===== src/rtl/serial_uart_bridge.sv =====
// Serial-port peripheral for the processor. Bridges its byte read/write streams
// to an 8N1 UART line pair, with a show-ahead FIFO in each direction.

module serial_uart_bridge_fifo #(
   parameter int DEPTH = 8
) (
   input  logic                       clock,
   input  logic                       reset,
   input  logic                       push_i,
   input  logic [7:0]                 push_data_i,
   input  logic                       pop_i,
   output logic [7:0]                 head_o,
   output logic [$clog2(DEPTH):0]     count_o
);
   localparam int AW = $clog2(DEPTH);
   localparam logic [AW:0]   CNT_FULL = (AW+1)'(DEPTH);
   localparam logic [AW:0]   CNT_ONE  = (AW+1)'(1);
   localparam logic [AW-1:0] PTR_ONE  = AW'(1);

   logic [7:0]    mem_q [DEPTH];
   logic [AW-1:0] wptr_q, rptr_q;
   logic [AW:0]   count_q, count_d;
   logic          do_push, do_pop;

   // A push into a full FIFO is refused even if a pop frees a slot this cycle.
   assign do_push = push_i && (count_q != CNT_FULL);
   assign do_pop  = pop_i && (count_q != '0);

   always_comb begin
      count_d = count_q;
      if (do_push && !do_pop) begin
         count_d = count_q + CNT_ONE;
      end else if (!do_push && do_pop) begin
         count_d = count_q - CNT_ONE;
      end
   end

   always_ff @(posedge clock) begin
      if (reset) begin
         wptr_q  <= '0;
         rptr_q  <= '0;
         count_q <= '0;
      end else begin
         if (do_push) wptr_q <= wptr_q + PTR_ONE;
         if (do_pop)  rptr_q <= rptr_q + PTR_ONE;
         count_q <= count_d;
      end
   end

   always_ff @(posedge clock) begin
      if (do_push) mem_q[wptr_q] <= push_data_i;
   end

   assign head_o  = (count_q != '0) ? mem_q[rptr_q] : 8'h00;
   assign count_o = count_q;
endmodule

module serial_uart_bridge #(
   parameter int CLKS_PER_BIT = 16,
   parameter int FIFO_DEPTH   = 8
) (
   input  logic       clock,
   input  logic       reset,
   output logic [7:0] proc_rx_data,
   output logic       proc_rx_valid,
   input  logic       proc_rd_en,
   input  logic [7:0] proc_wr_data,
   input  logic       proc_wr_en,
   output logic       proc_tx_ready,
   input  logic       uart_rxd,
   output logic       uart_txd,
   output logic       rx_overrun,
   output logic       tx_overflow,
   output logic       frame_err
);
   localparam int CW = $clog2(CLKS_PER_BIT);
   localparam int FW = $clog2(FIFO_DEPTH);
   localparam logic [CW-1:0] BIT_END  = CW'(CLKS_PER_BIT - 1);
   localparam logic [CW-1:0] HALF_END = CW'(CLKS_PER_BIT / 2 - 1);
   localparam logic [CW-1:0] CNT_ONE  = CW'(1);
   localparam logic [FW:0]   CNT_FULL = (FW+1)'(FIFO_DEPTH);

   localparam logic [1:0] S_IDLE  = 2'd0;
   localparam logic [1:0] S_START = 2'd1;
   localparam logic [1:0] S_DATA  = 2'd2;
   localparam logic [1:0] S_STOP  = 2'd3;

   logic [FW:0]   tx_count, rx_count;
   logic [7:0]    tx_head;
   logic          tx_full, rx_full, tx_pop, rx_push, frame_err_set;

   logic [1:0]    tx_state_q, tx_state_d, rx_state_q, rx_state_d;
   logic [CW-1:0] tx_cnt_q, tx_cnt_d, rx_cnt_q, rx_cnt_d;
   logic [2:0]    tx_bit_q, tx_bit_d, rx_bit_q, rx_bit_d;
   logic [7:0]    tx_shift_q, tx_shift_d, rx_shift_q, rx_shift_d;
   logic          txd_q, txd_d;
   logic          sync1_q, sync2_q;
   logic          rx_overrun_q, tx_overflow_q, frame_err_q;

   serial_uart_bridge_fifo #(.DEPTH(FIFO_DEPTH)) u_tx_fifo (
      .clock       (clock),
      .reset       (reset),
      .push_i      (proc_wr_en),
      .push_data_i (proc_wr_data),
      .pop_i       (tx_pop),
      .head_o      (tx_head),
      .count_o     (tx_count)
   );

   serial_uart_bridge_fifo #(.DEPTH(FIFO_DEPTH)) u_rx_fifo (
      .clock       (clock),
      .reset       (reset),
      .push_i      (rx_push),
      .push_data_i (rx_shift_q),
      .pop_i       (proc_rd_en),
      .head_o      (proc_rx_data),
      .count_o     (rx_count)
   );

   assign tx_full = (tx_count == CNT_FULL);
   assign rx_full = (rx_count == CNT_FULL);

   // Transmitter: the STOP state reloads directly so queued frames run back to back.
   always_comb begin
      tx_state_d = tx_state_q;
      tx_cnt_d   = tx_cnt_q;
      tx_bit_d   = tx_bit_q;
      tx_shift_d = tx_shift_q;
      txd_d      = txd_q;
      tx_pop     = 1'b0;
      case (tx_state_q)
         S_IDLE: begin
            txd_d = 1'b1;
            if (tx_count != '0) begin
               tx_pop     = 1'b1;
               tx_shift_d = tx_head;
               txd_d      = 1'b0;
               tx_cnt_d   = '0;
               tx_state_d = S_START;
            end
         end
         S_START: begin
            if (tx_cnt_q == BIT_END) begin
               tx_cnt_d   = '0;
               tx_bit_d   = '0;
               txd_d      = tx_shift_q[0];
               tx_state_d = S_DATA;
            end else begin
               tx_cnt_d = tx_cnt_q + CNT_ONE;
            end
         end
         S_DATA: begin
            if (tx_cnt_q == BIT_END) begin
               tx_cnt_d = '0;
               if (tx_bit_q == 3'd7) begin
                  txd_d      = 1'b1;
                  tx_state_d = S_STOP;
               end else begin
                  tx_bit_d   = tx_bit_q + 3'd1;
                  txd_d      = tx_shift_q[1];
                  tx_shift_d = {1'b0, tx_shift_q[7:1]};
               end
            end else begin
               tx_cnt_d = tx_cnt_q + CNT_ONE;
            end
         end
         default: begin
            if (tx_cnt_q == BIT_END) begin
               tx_cnt_d = '0;
               if (tx_count != '0) begin
                  tx_pop     = 1'b1;
                  tx_shift_d = tx_head;
                  txd_d      = 1'b0;
                  tx_state_d = S_START;
               end else begin
                  tx_state_d = S_IDLE;
               end
            end else begin
               tx_cnt_d = tx_cnt_q + CNT_ONE;
            end
         end
      endcase
   end

   // Receiver: samples mid-bit, and returns to IDLE right after the stop sample.
   always_comb begin
      rx_state_d    = rx_state_q;
      rx_cnt_d      = rx_cnt_q;
      rx_bit_d      = rx_bit_q;
      rx_shift_d    = rx_shift_q;
      rx_push       = 1'b0;
      frame_err_set = 1'b0;
      case (rx_state_q)
         S_IDLE: begin
            if (!sync2_q) begin
               rx_cnt_d   = '0;
               rx_bit_d   = '0;
               rx_state_d = S_START;
            end
         end
         S_START: begin
            if (rx_cnt_q == HALF_END) begin
               rx_cnt_d   = '0;
               rx_state_d = sync2_q ? S_IDLE : S_DATA;
            end else begin
               rx_cnt_d = rx_cnt_q + CNT_ONE;
            end
         end
         S_DATA: begin
            if (rx_cnt_q == BIT_END) begin
               rx_cnt_d   = '0;
               rx_shift_d = {sync2_q, rx_shift_q[7:1]};
               if (rx_bit_q == 3'd7) begin
                  rx_state_d = S_STOP;
               end else begin
                  rx_bit_d = rx_bit_q + 3'd1;
               end
            end else begin
               rx_cnt_d = rx_cnt_q + CNT_ONE;
            end
         end
         default: begin
            if (rx_cnt_q == BIT_END) begin
               rx_cnt_d      = '0;
               rx_state_d    = S_IDLE;
               rx_push       = sync2_q;
               frame_err_set = !sync2_q;
            end else begin
               rx_cnt_d = rx_cnt_q + CNT_ONE;
            end
         end
      endcase
   end

   always_ff @(posedge clock) begin
      if (reset) begin
         tx_state_q    <= S_IDLE;
         tx_cnt_q      <= '0;
         tx_bit_q      <= '0;
         txd_q         <= 1'b1;
         rx_state_q    <= S_IDLE;
         rx_cnt_q      <= '0;
         rx_bit_q      <= '0;
         sync1_q       <= 1'b1;
         sync2_q       <= 1'b1;
         rx_overrun_q  <= 1'b0;
         tx_overflow_q <= 1'b0;
         frame_err_q   <= 1'b0;
      end else begin
         tx_state_q    <= tx_state_d;
         tx_cnt_q      <= tx_cnt_d;
         tx_bit_q      <= tx_bit_d;
         txd_q         <= txd_d;
         rx_state_q    <= rx_state_d;
         rx_cnt_q      <= rx_cnt_d;
         rx_bit_q      <= rx_bit_d;
         sync1_q       <= uart_rxd;
         sync2_q       <= sync1_q;
         rx_overrun_q  <= rx_overrun_q | (rx_push & rx_full);
         tx_overflow_q <= tx_overflow_q | (proc_wr_en & tx_full);
         frame_err_q   <= frame_err_q | frame_err_set;
      end
   end

   always_ff @(posedge clock) begin
      tx_shift_q <= tx_shift_d;
      rx_shift_q <= rx_shift_d;
   end

   assign proc_rx_valid = (rx_count != '0);
   assign proc_tx_ready = !tx_full;
   assign uart_txd      = txd_q;
   assign rx_overrun    = rx_overrun_q;
   assign tx_overflow   = tx_overflow_q;
   assign frame_err     = frame_err_q;
endmodule


===== config.mk =====
export PLATFORM = ihp-sg13g2
export DESIGN_NAME = serial_uart_bridge
export DESIGN_NICKNAME = d
export VERILOG_FILES = /design/src/rtl/serial_uart_bridge.sv
export SDC_FILE = /design/constraint.sdc
export NUM_CORES = 1
export LEC_CHECK = 0
export BUFFER_PORTS_ARGS = -buffer_cell sg13g2_buf_2
export CORE_MARGIN = 20
export CORE_UTILIZATION = 50
export CTS_CLUSTER_DIAMETER = 60
export DETAILED_ROUTE_END_ITERATION = 8
export GPL_TIMING_DRIVEN = 0
export PLACE_DENSITY = 0.68
export SYNTH_ARGS = -nofsm -noshare
export SYNTH_HDL_FRONTEND = slang
export SYNTH_SLANG_ARGS = --single-unit

===== constraint.sdc =====
create_clock -name clock -period 1.4 [get_ports clock]
set_clock_uncertainty 0.15 [all_clocks]
set_input_delay 0.07 -clock clock [delete_from_list [all_inputs] [get_ports clock]]
set_output_delay 0.07 -clock clock [all_outputs]
set_load 0.005 [all_outputs]

==> results of run 1 <==
-- logic make-up (layout without fill, tap and decap cells) --
| kind of cell | count (synthesis) | after routing | synth area share (%) |
|---|---|---|---|
| AND/OR/NAND/NOR | 177 | 177 | 9.33 |
| XOR/XNOR | 19 | 19 | 1.63 |
| multiplexers | 189 | 189 | 23.5 |
| buffers and inverters | 93 | 235 | 5.22 |
| other | 1 | 194 | 0.0428 |
| AO/OA/AOI/OAI | 72 | 72 | 4.23 |
| flip-flops | 194 | 194 | 56.0 |
-- state kept, by name, summed over array words and instances, names as in the netlist, 2 cells and up, named ones only --
| signal | cells |
|---|---|
| u_rx_fifo.mem_q | 64 |
| u_tx_fifo.mem_q | 64 |
| rx_shift_q | 8 |
| tx_shift_q | 8 |
| rx_cnt_q | 4 |
| tx_cnt_q | 4 |
| u_rx_fifo.count_o | 4 |
| u_tx_fifo.count_o | 4 |
| rx_bit_q | 3 |
| tx_bit_q | 3 |
| u_rx_fifo.rptr_q | 3 |
| u_rx_fifo.wptr_q | 3 |
| u_tx_fifo.rptr_q | 3 |
| u_tx_fifo.wptr_q | 3 |
| rx_state_q | 2 |
| tx_state_q | 2 |
-- what timing repair did --
action	CTS	global route
resized for setup	66	42
pin swaps	14	24
hold endpoints to repair	78	0
endpoints found under the setup margin	155	160
hold buffers	15	0
setup buffers	25	19
-- layout by cell type (no fill, tap or decap), types with 4 or more instances in the layout --
cell type / netlist / layout
buf_8: 2 / 51
nor2_1: 44 / 39
dfrbpq_2: 0 / 12
nor2_2: 1 / 6
a22oi_1: 13 / 13
xnor2_1: 7 / 7
nand2b_1: 15 / 15
buf_2: 22 / 39
a221oi_1: 5 / 5
nand3_1: 17 / 17
nor2b_1: 11 / 10
buf_4: 23 / 32
mux2_1: 161 / 161
xor2_1: 12 / 12
buf_1: 30 / 61
nand2_2: 0 / 6
buf_16: 0 / 19
and2_1: 9 / 9
mux4_1: 28 / 28
nand4_1: 7 / 7
o21ai_1: 21 / 21
or2_1: 8 / 8
inv_1: 16 / 17
dlygate4sd3_1: 0 / 15
a21oi_2: 2 / 9
dfrbpq_1: 194 / 182
nor3_1: 13 / 12
nand3b_1: 4 / 4
a21oi_1: 30 / 23
tiehi: 1 / 194
nand2_1: 31 / 25
nor3_2: 3 / 4
-- worst reg2reg max path, stage by stage (launching register included) --
cell and delay [ns]:
dfrbpq_1 0.18, buf_1 0.15, nor2_1 0.08, nand3b_1 0.05
buf_4 0.12, nand3_1 0.09, buf_4 0.11, nor4_2 0.12
buf_8 0.13, mux2_1 0.17
-- final cells by class --
type / instances / area, um2 / area share [%]
multi-input cells: 457 / 6680 / 31.4
repair buffers: 101 / 1200 / 5.64
tie cells: 194 / 1410 / 6.62
clock inverters: 2 / 10.9 / 0.0512
flip-flops and latches: 194 / 9530 / 44.8
clock buffers: 49 / 1500 / 7.07
inverters: 16 / 88.9 / 0.418
plain buffers: 67 / 867 / 4.08
-- power groups by stage --
stage / combinational, mW / sequential (mW) / clock (mW)
after floorplan: 1.28 / 8.34 / 0
after global placement: 1.54 / 8.39 / 0
after detailed placement: 1.60 / 8.40 / 0
after CTS: 1.70 / 8.35 / 5.12
after global routing: 1.92 / 8.41 / 5.34
final: 1.76 / 8.37 / 5.04
-- path summary, 6_finish.rpt --
| kind | end | startpoint | slack (ns) |
|---|---|---|---|
| max | u_rx_fifo.mem_q[4][3] | u_rx_fifo.count_o[0] | -0.06 |
| min | sync1_q | uart_rxd | 0.08 |
| max reg2reg | u_rx_fifo.mem_q[4][3] | u_rx_fifo.count_o[0] | -0.06 |
| min reg2reg | rx_overrun | rx_overrun | 0.13 |
-- routing by layer --
layer	vias up	global-route usage, %
Metal3	51	11.6
Metal5	-	0
Metal2	2667	18.5
Metal4	0	0
Metal1	3298	-
==> results.tsv, run 1 <==
metric	value	unit
run status	finished with violations	
failing checks	max-fanout violations, negative setup slack	
clk buf depth	3	
CTS tree	done	
Top cell by count, worst path	buf_4	
most common cell in the netlist	dfrbpq_1	
worst reg-to-reg path cell count	9	
worst min-delay path class	primary input to flip-flop	
final-layout fill cell count	1565	
highest routed metal layer	Metal4	
Initial Util	50.8	%
final setup vio count	56	
worst path arrival time	1.56	ns
Metal3 wire length	11.8	mm
DP HPWL	19.1	mm
register bit total from synthesis	194	
die extent in x	224	um
Min Hold Slack	0.0814	ns
P_leak	912	nW
post-synth design cell area	0.0170	mm2
die outline height	224	um
initial antenna violation count	0	
Worst path top cell family by delay	buffers and inverters	
top-level I/O count	27	
max-slew violations	0	
initial DRC count	220	
syn avg cell area	22.8	um2
clk root buf	buf_8	
CP max stage cell	dfrbpq_1	
n_taps	0	
DR WL Metal4	373	um
port buffer count	16	
vias in the first global route	6393	
final instance area	0.0213	mm2
Setup crit end kind	flip-flop	
Worst-Skew Late Latency	0.37	ns
Yosys cell types	36	
crit share post-route	104	%
synth warn	1	
Final Core Density	63.8	%
Routed WL	27.5	mm
Die ar.	0.0503	mm2
setup TNS	-1.60	ns
Rows	48	
post-synthesis sequential area ratio	56.0	%
Routed wire per std cell	25.4	um
dpl cells	982	
Worst path depth	9	
critical path data required time	1.50	ns
Layout Nets	1093	
pin count of the biggest net entering global routing	17	
GR Overflow Total	0	
DR vias	6016	
Num CTS Buffers	49	
RSZ-0062 raised after global routing	yes	
Post-synth top cells	dfrbpq_1 (194), mux2_1 (161), nor2_1 (44)	
# H-tree levels	5	
fmax	686	MHz
Seq pwr share	55.2	%
antenna cell count	0	
GPL Wtd Cong	0.500	
top-area cell type share of the netlist area	56.0	%
ordered list of cells on the worst path	buf_1 > nor2_1 > nand3b_1 > buf_4 > nand3_1 > buf_4 > nor4_2 > buf_8 > mux2_1	
Combinational Power Share	11.6	%
largest cells by area after synthesis	dfrbpq_1 (56%), mux2_1 (17%), mux4_1 (6.3%)	
Clk pwr share	33.2	%
VDD IR max	15.0	mV
pre-CTS setup slack	-0.363	ns
WHS Path Cells	3	
Max-slew headroom	89.4	%
Fin. Hold Viols	0	
DRC viols	0	
area growth from synthesis to layout	25.5	%
Cell Int Power	12.6	mW
Net Sw Power	2.62	mW
share of layout cells above drive strength 1	17.0	%
1st-pass router iterations	4	
Final min period	1.46	ns
switching share of power	17.3	%
first-pass GRT wire length	43.0	mm
post-route ant nets	0	
vias per cell	5.57	
max-fanout violation count	1	
Buf+Inv Stages, Crit Path	4	
cells after synthesis	745	
register clock-pin slew on the reported worst setup and hold paths	0.03	ns
DRT Metal2 WL	15.3	mm
Placed Area	0.0187	mm2
Least-Margin Pin Slew	0.267	ns
leading register cell type out of synthesis	dfrbpq_1	
worst setup margin	-0.0583	ns
crit-path max FO	8	
PnR Total Power	15.2	mW
GRT Util Overall	7.35	%
Setup crit start kind	flip-flop	
area leader, netlist	dfrbpq_1	
WS Path Type	flip-flop to flip-flop	
Core Box Area	0.0334	mm2
pwr dens	713	mW/mm2
final cell count without fillers	1080	
Crit path largest cell delay	0.18	ns
clock sinks	194	
Max Cap Violations	0	
No activity file was read; power rests on OpenSTA's default activity.
==> run 2, diff against run 1 <==
- BUFFER_PORTS_ARGS: -buffer_cell sg13g2_buf_2 -> -buffer_cell sg13g2_buf_4
- CORE_UTILIZATION: 50 -> 53
- PLACE_DENSITY: 0.68 -> 0.71
==> run 2 against run 1 <==
Critical path depth is 1 higher. Flip-flop and latch count stayed put. Critical endpoint is now u_rx_fifo.mem_q[1][2]. Hold slack better by 0.055 ns. The run still ends with max-fanout violations, negative setup slack unresolved. Utilization is 5.7 points higher. Register-to-register slack worse by 0.14 ns. Sequential share of layout area is 0.61 points lower. Combinational power is 4% higher. Highest routed layer is now Metal5. Setup slack worse by 0.14 ns. Die area is 4.7% lower. Clock power hardly changed. Sequential power hardly changed.
==> results.tsv, run 2 (same netlist as run 1, synthesis figures left out) <==
metric	value	unit
run status	finished with violations	
failing checks	max-fanout violations, negative setup slack	
first-pass GRT wire length	43.8	mm
port buffer count	16	
final instance area	0.0216	mm2
share of layout cells above drive strength 1	17.9	%
Num CTS Buffers	49	
1st-pass router iterations	4	
GR Overflow Total	0	
RSZ-0062 raised after global routing	yes	
dpl cells	982	
Routed wire per std cell	25.7	um
GRT Util Overall	7.82	%
Setup crit start kind	flip-flop	
Least-Margin Pin Slew	0.311	ns
Layout Nets	1103	
antenna cell count	0	
P_leak	761	nW
largest registers	u_rx_fifo.mem_q x64, u_tx_fifo.mem_q x64	
Die ar.	0.0479	mm2
worst setup margin	-0.195	ns
initial antenna violation count	0	
die extent in x	219	um
Setup crit end kind	flip-flop	
max-slew violations	0	
Rows	46	
VDD IR max	25.4	mV
highest routed metal layer	Metal5	
pin count of the biggest net entering global routing	17	
GPL Wtd Cong	0.474	
Routed WL	28.0	mm
CTS tree	done	
Max-slew headroom	87.6	%
DRT Metal2 WL	14.8	mm
fmax	627	MHz
pwr dens	708	mW/mm2
max-fanout violation count	1	
initial DRC count	253	
Core Box Area	0.0310	mm2
Final min period	1.60	ns
critical path data required time	1.50	ns
clk buf depth	3	
commonest non-fill, non-tap cell in the layout	tiehi	
DR vias	6125	
DP HPWL	18.5	mm
Metal3 wire length	12.7	mm
vias in the first global route	6579	
Max Cap Violations	0	
area growth from synthesis to layout	27.3	%
post-route ant nets	0	
final setup vio count	76	
DR WL Metal4	418	um
DRC viols	0	
n_taps	0	
most frequent cells in the layout	tiehi (194), dfrbpq_1 (178), mux2_1 (161), buf_1 (74), buf_8 (62)	
# H-tree levels	5	
Placed Area	0.0188	mm2
clock sinks	194	
WS Path Type	flip-flop to flip-flop	
crit share post-route	114	%
Fin. Hold Viols	0	
register clock-pin slew on the reported worst setup and hold paths	0.03	ns
die outline height	219	um
Initial Util	54.6	%
crit-path max FO	8	
top-level I/O count	27	
vias per cell	5.62	
clk root buf	buf_8	
worst path arrival time	1.70	ns
final-layout fill cell count	1336	
worst min-delay path class	flip-flop to flip-flop	
Worst-Skew Late Latency	0.37	ns
final cell count without fillers	1090	
-- run 2: cell types whose count changed in the layout (fill, tap and decap cells not counted), sizes merged --
cell         change
dlygate4sd3      -1
buf             +11
-- run 2: worst paths after layout --
path	from	to	slack (ns)	depth (start not counted)
max	rx_cnt_q[0]	u_rx_fifo.mem_q[1][2]	-0.20	10
min	tx_shift_q[2]	tx_shift_q[2]	0.14	2
max reg2reg	rx_cnt_q[0]	u_rx_fifo.mem_q[1][2]	-0.20	10
min reg2reg	tx_shift_q[2]	tx_shift_q[2]	0.14	2
-- run 2: repair_timing --
action	in CTS	in global routing
pin swaps	19	35
endpoints found under the hold margin	83	0
setup buffers	25	31
gates resized for setup	83	56
hold buffers	14	0
setup endpoints to repair	169	177
-- run 2: final cells by class --
cell class              instances  area, um2  area share (%)
multi-input cells             457       6720            31.1
repair buffers                113       1410            6.55
clock inverters                 2       10.9          0.0504
inverters                      16       88.9           0.412
tie cells                     194       1410            6.52
plain buffers                  65        911            4.22
flip-flops and latches        194       9530            44.2
clock buffers                  49       1500            6.97
-- run 2: metal layers --
layer / up-vias / global-route usage (%)
Metal1: 3310 / -
Metal2: 2731 / 18.8
Metal3: 80 / 13.0
Metal4: 4 / 0.0276
Metal5: - / 0
-- run 2: worst max-delay path: stages (launching register included) --
cell and delay, ns:
dfrbpq_2 0.20, nand4_1 0.12, buf_4 0.10, nor3_2 0.15, buf_1 0.12, nand3_1 0.12, buf_1 0.10, buf_1 0.06
or2_1 0.11, buf_8 0.10, mux2_1 0.14
-- run 2: metrics by stage --
step | utilization [%] | total power [mW] | hold WS, ns | setup slack [ns] | setup TNS [ns]
after floorplan | - | 9.63 | 0.0252 | 0.00288 | 0
after CTS | 68.1 | 15.2 | 0.136 | -0.125 | -6.23
final | 69.5 | 15.3 | 0.136 | -0.195 | -7.43
after global placement | 59.9 | 9.94 | 0.101 | -0.164 | -9.57
after global routing | 69.5 | 15.7 | 0.152 | -0.282 | -15.03
after detailed placement | 60.5 | 10.0 | 0.100 | -0.357 | -20.90
-- run 2: power by group --
part	switching, mW	total (mW)	internal (mW)
Combinational	0.813	1.83	1.02
Sequential	0.202	8.38	8.18
Clock	1.67	5.07	3.39
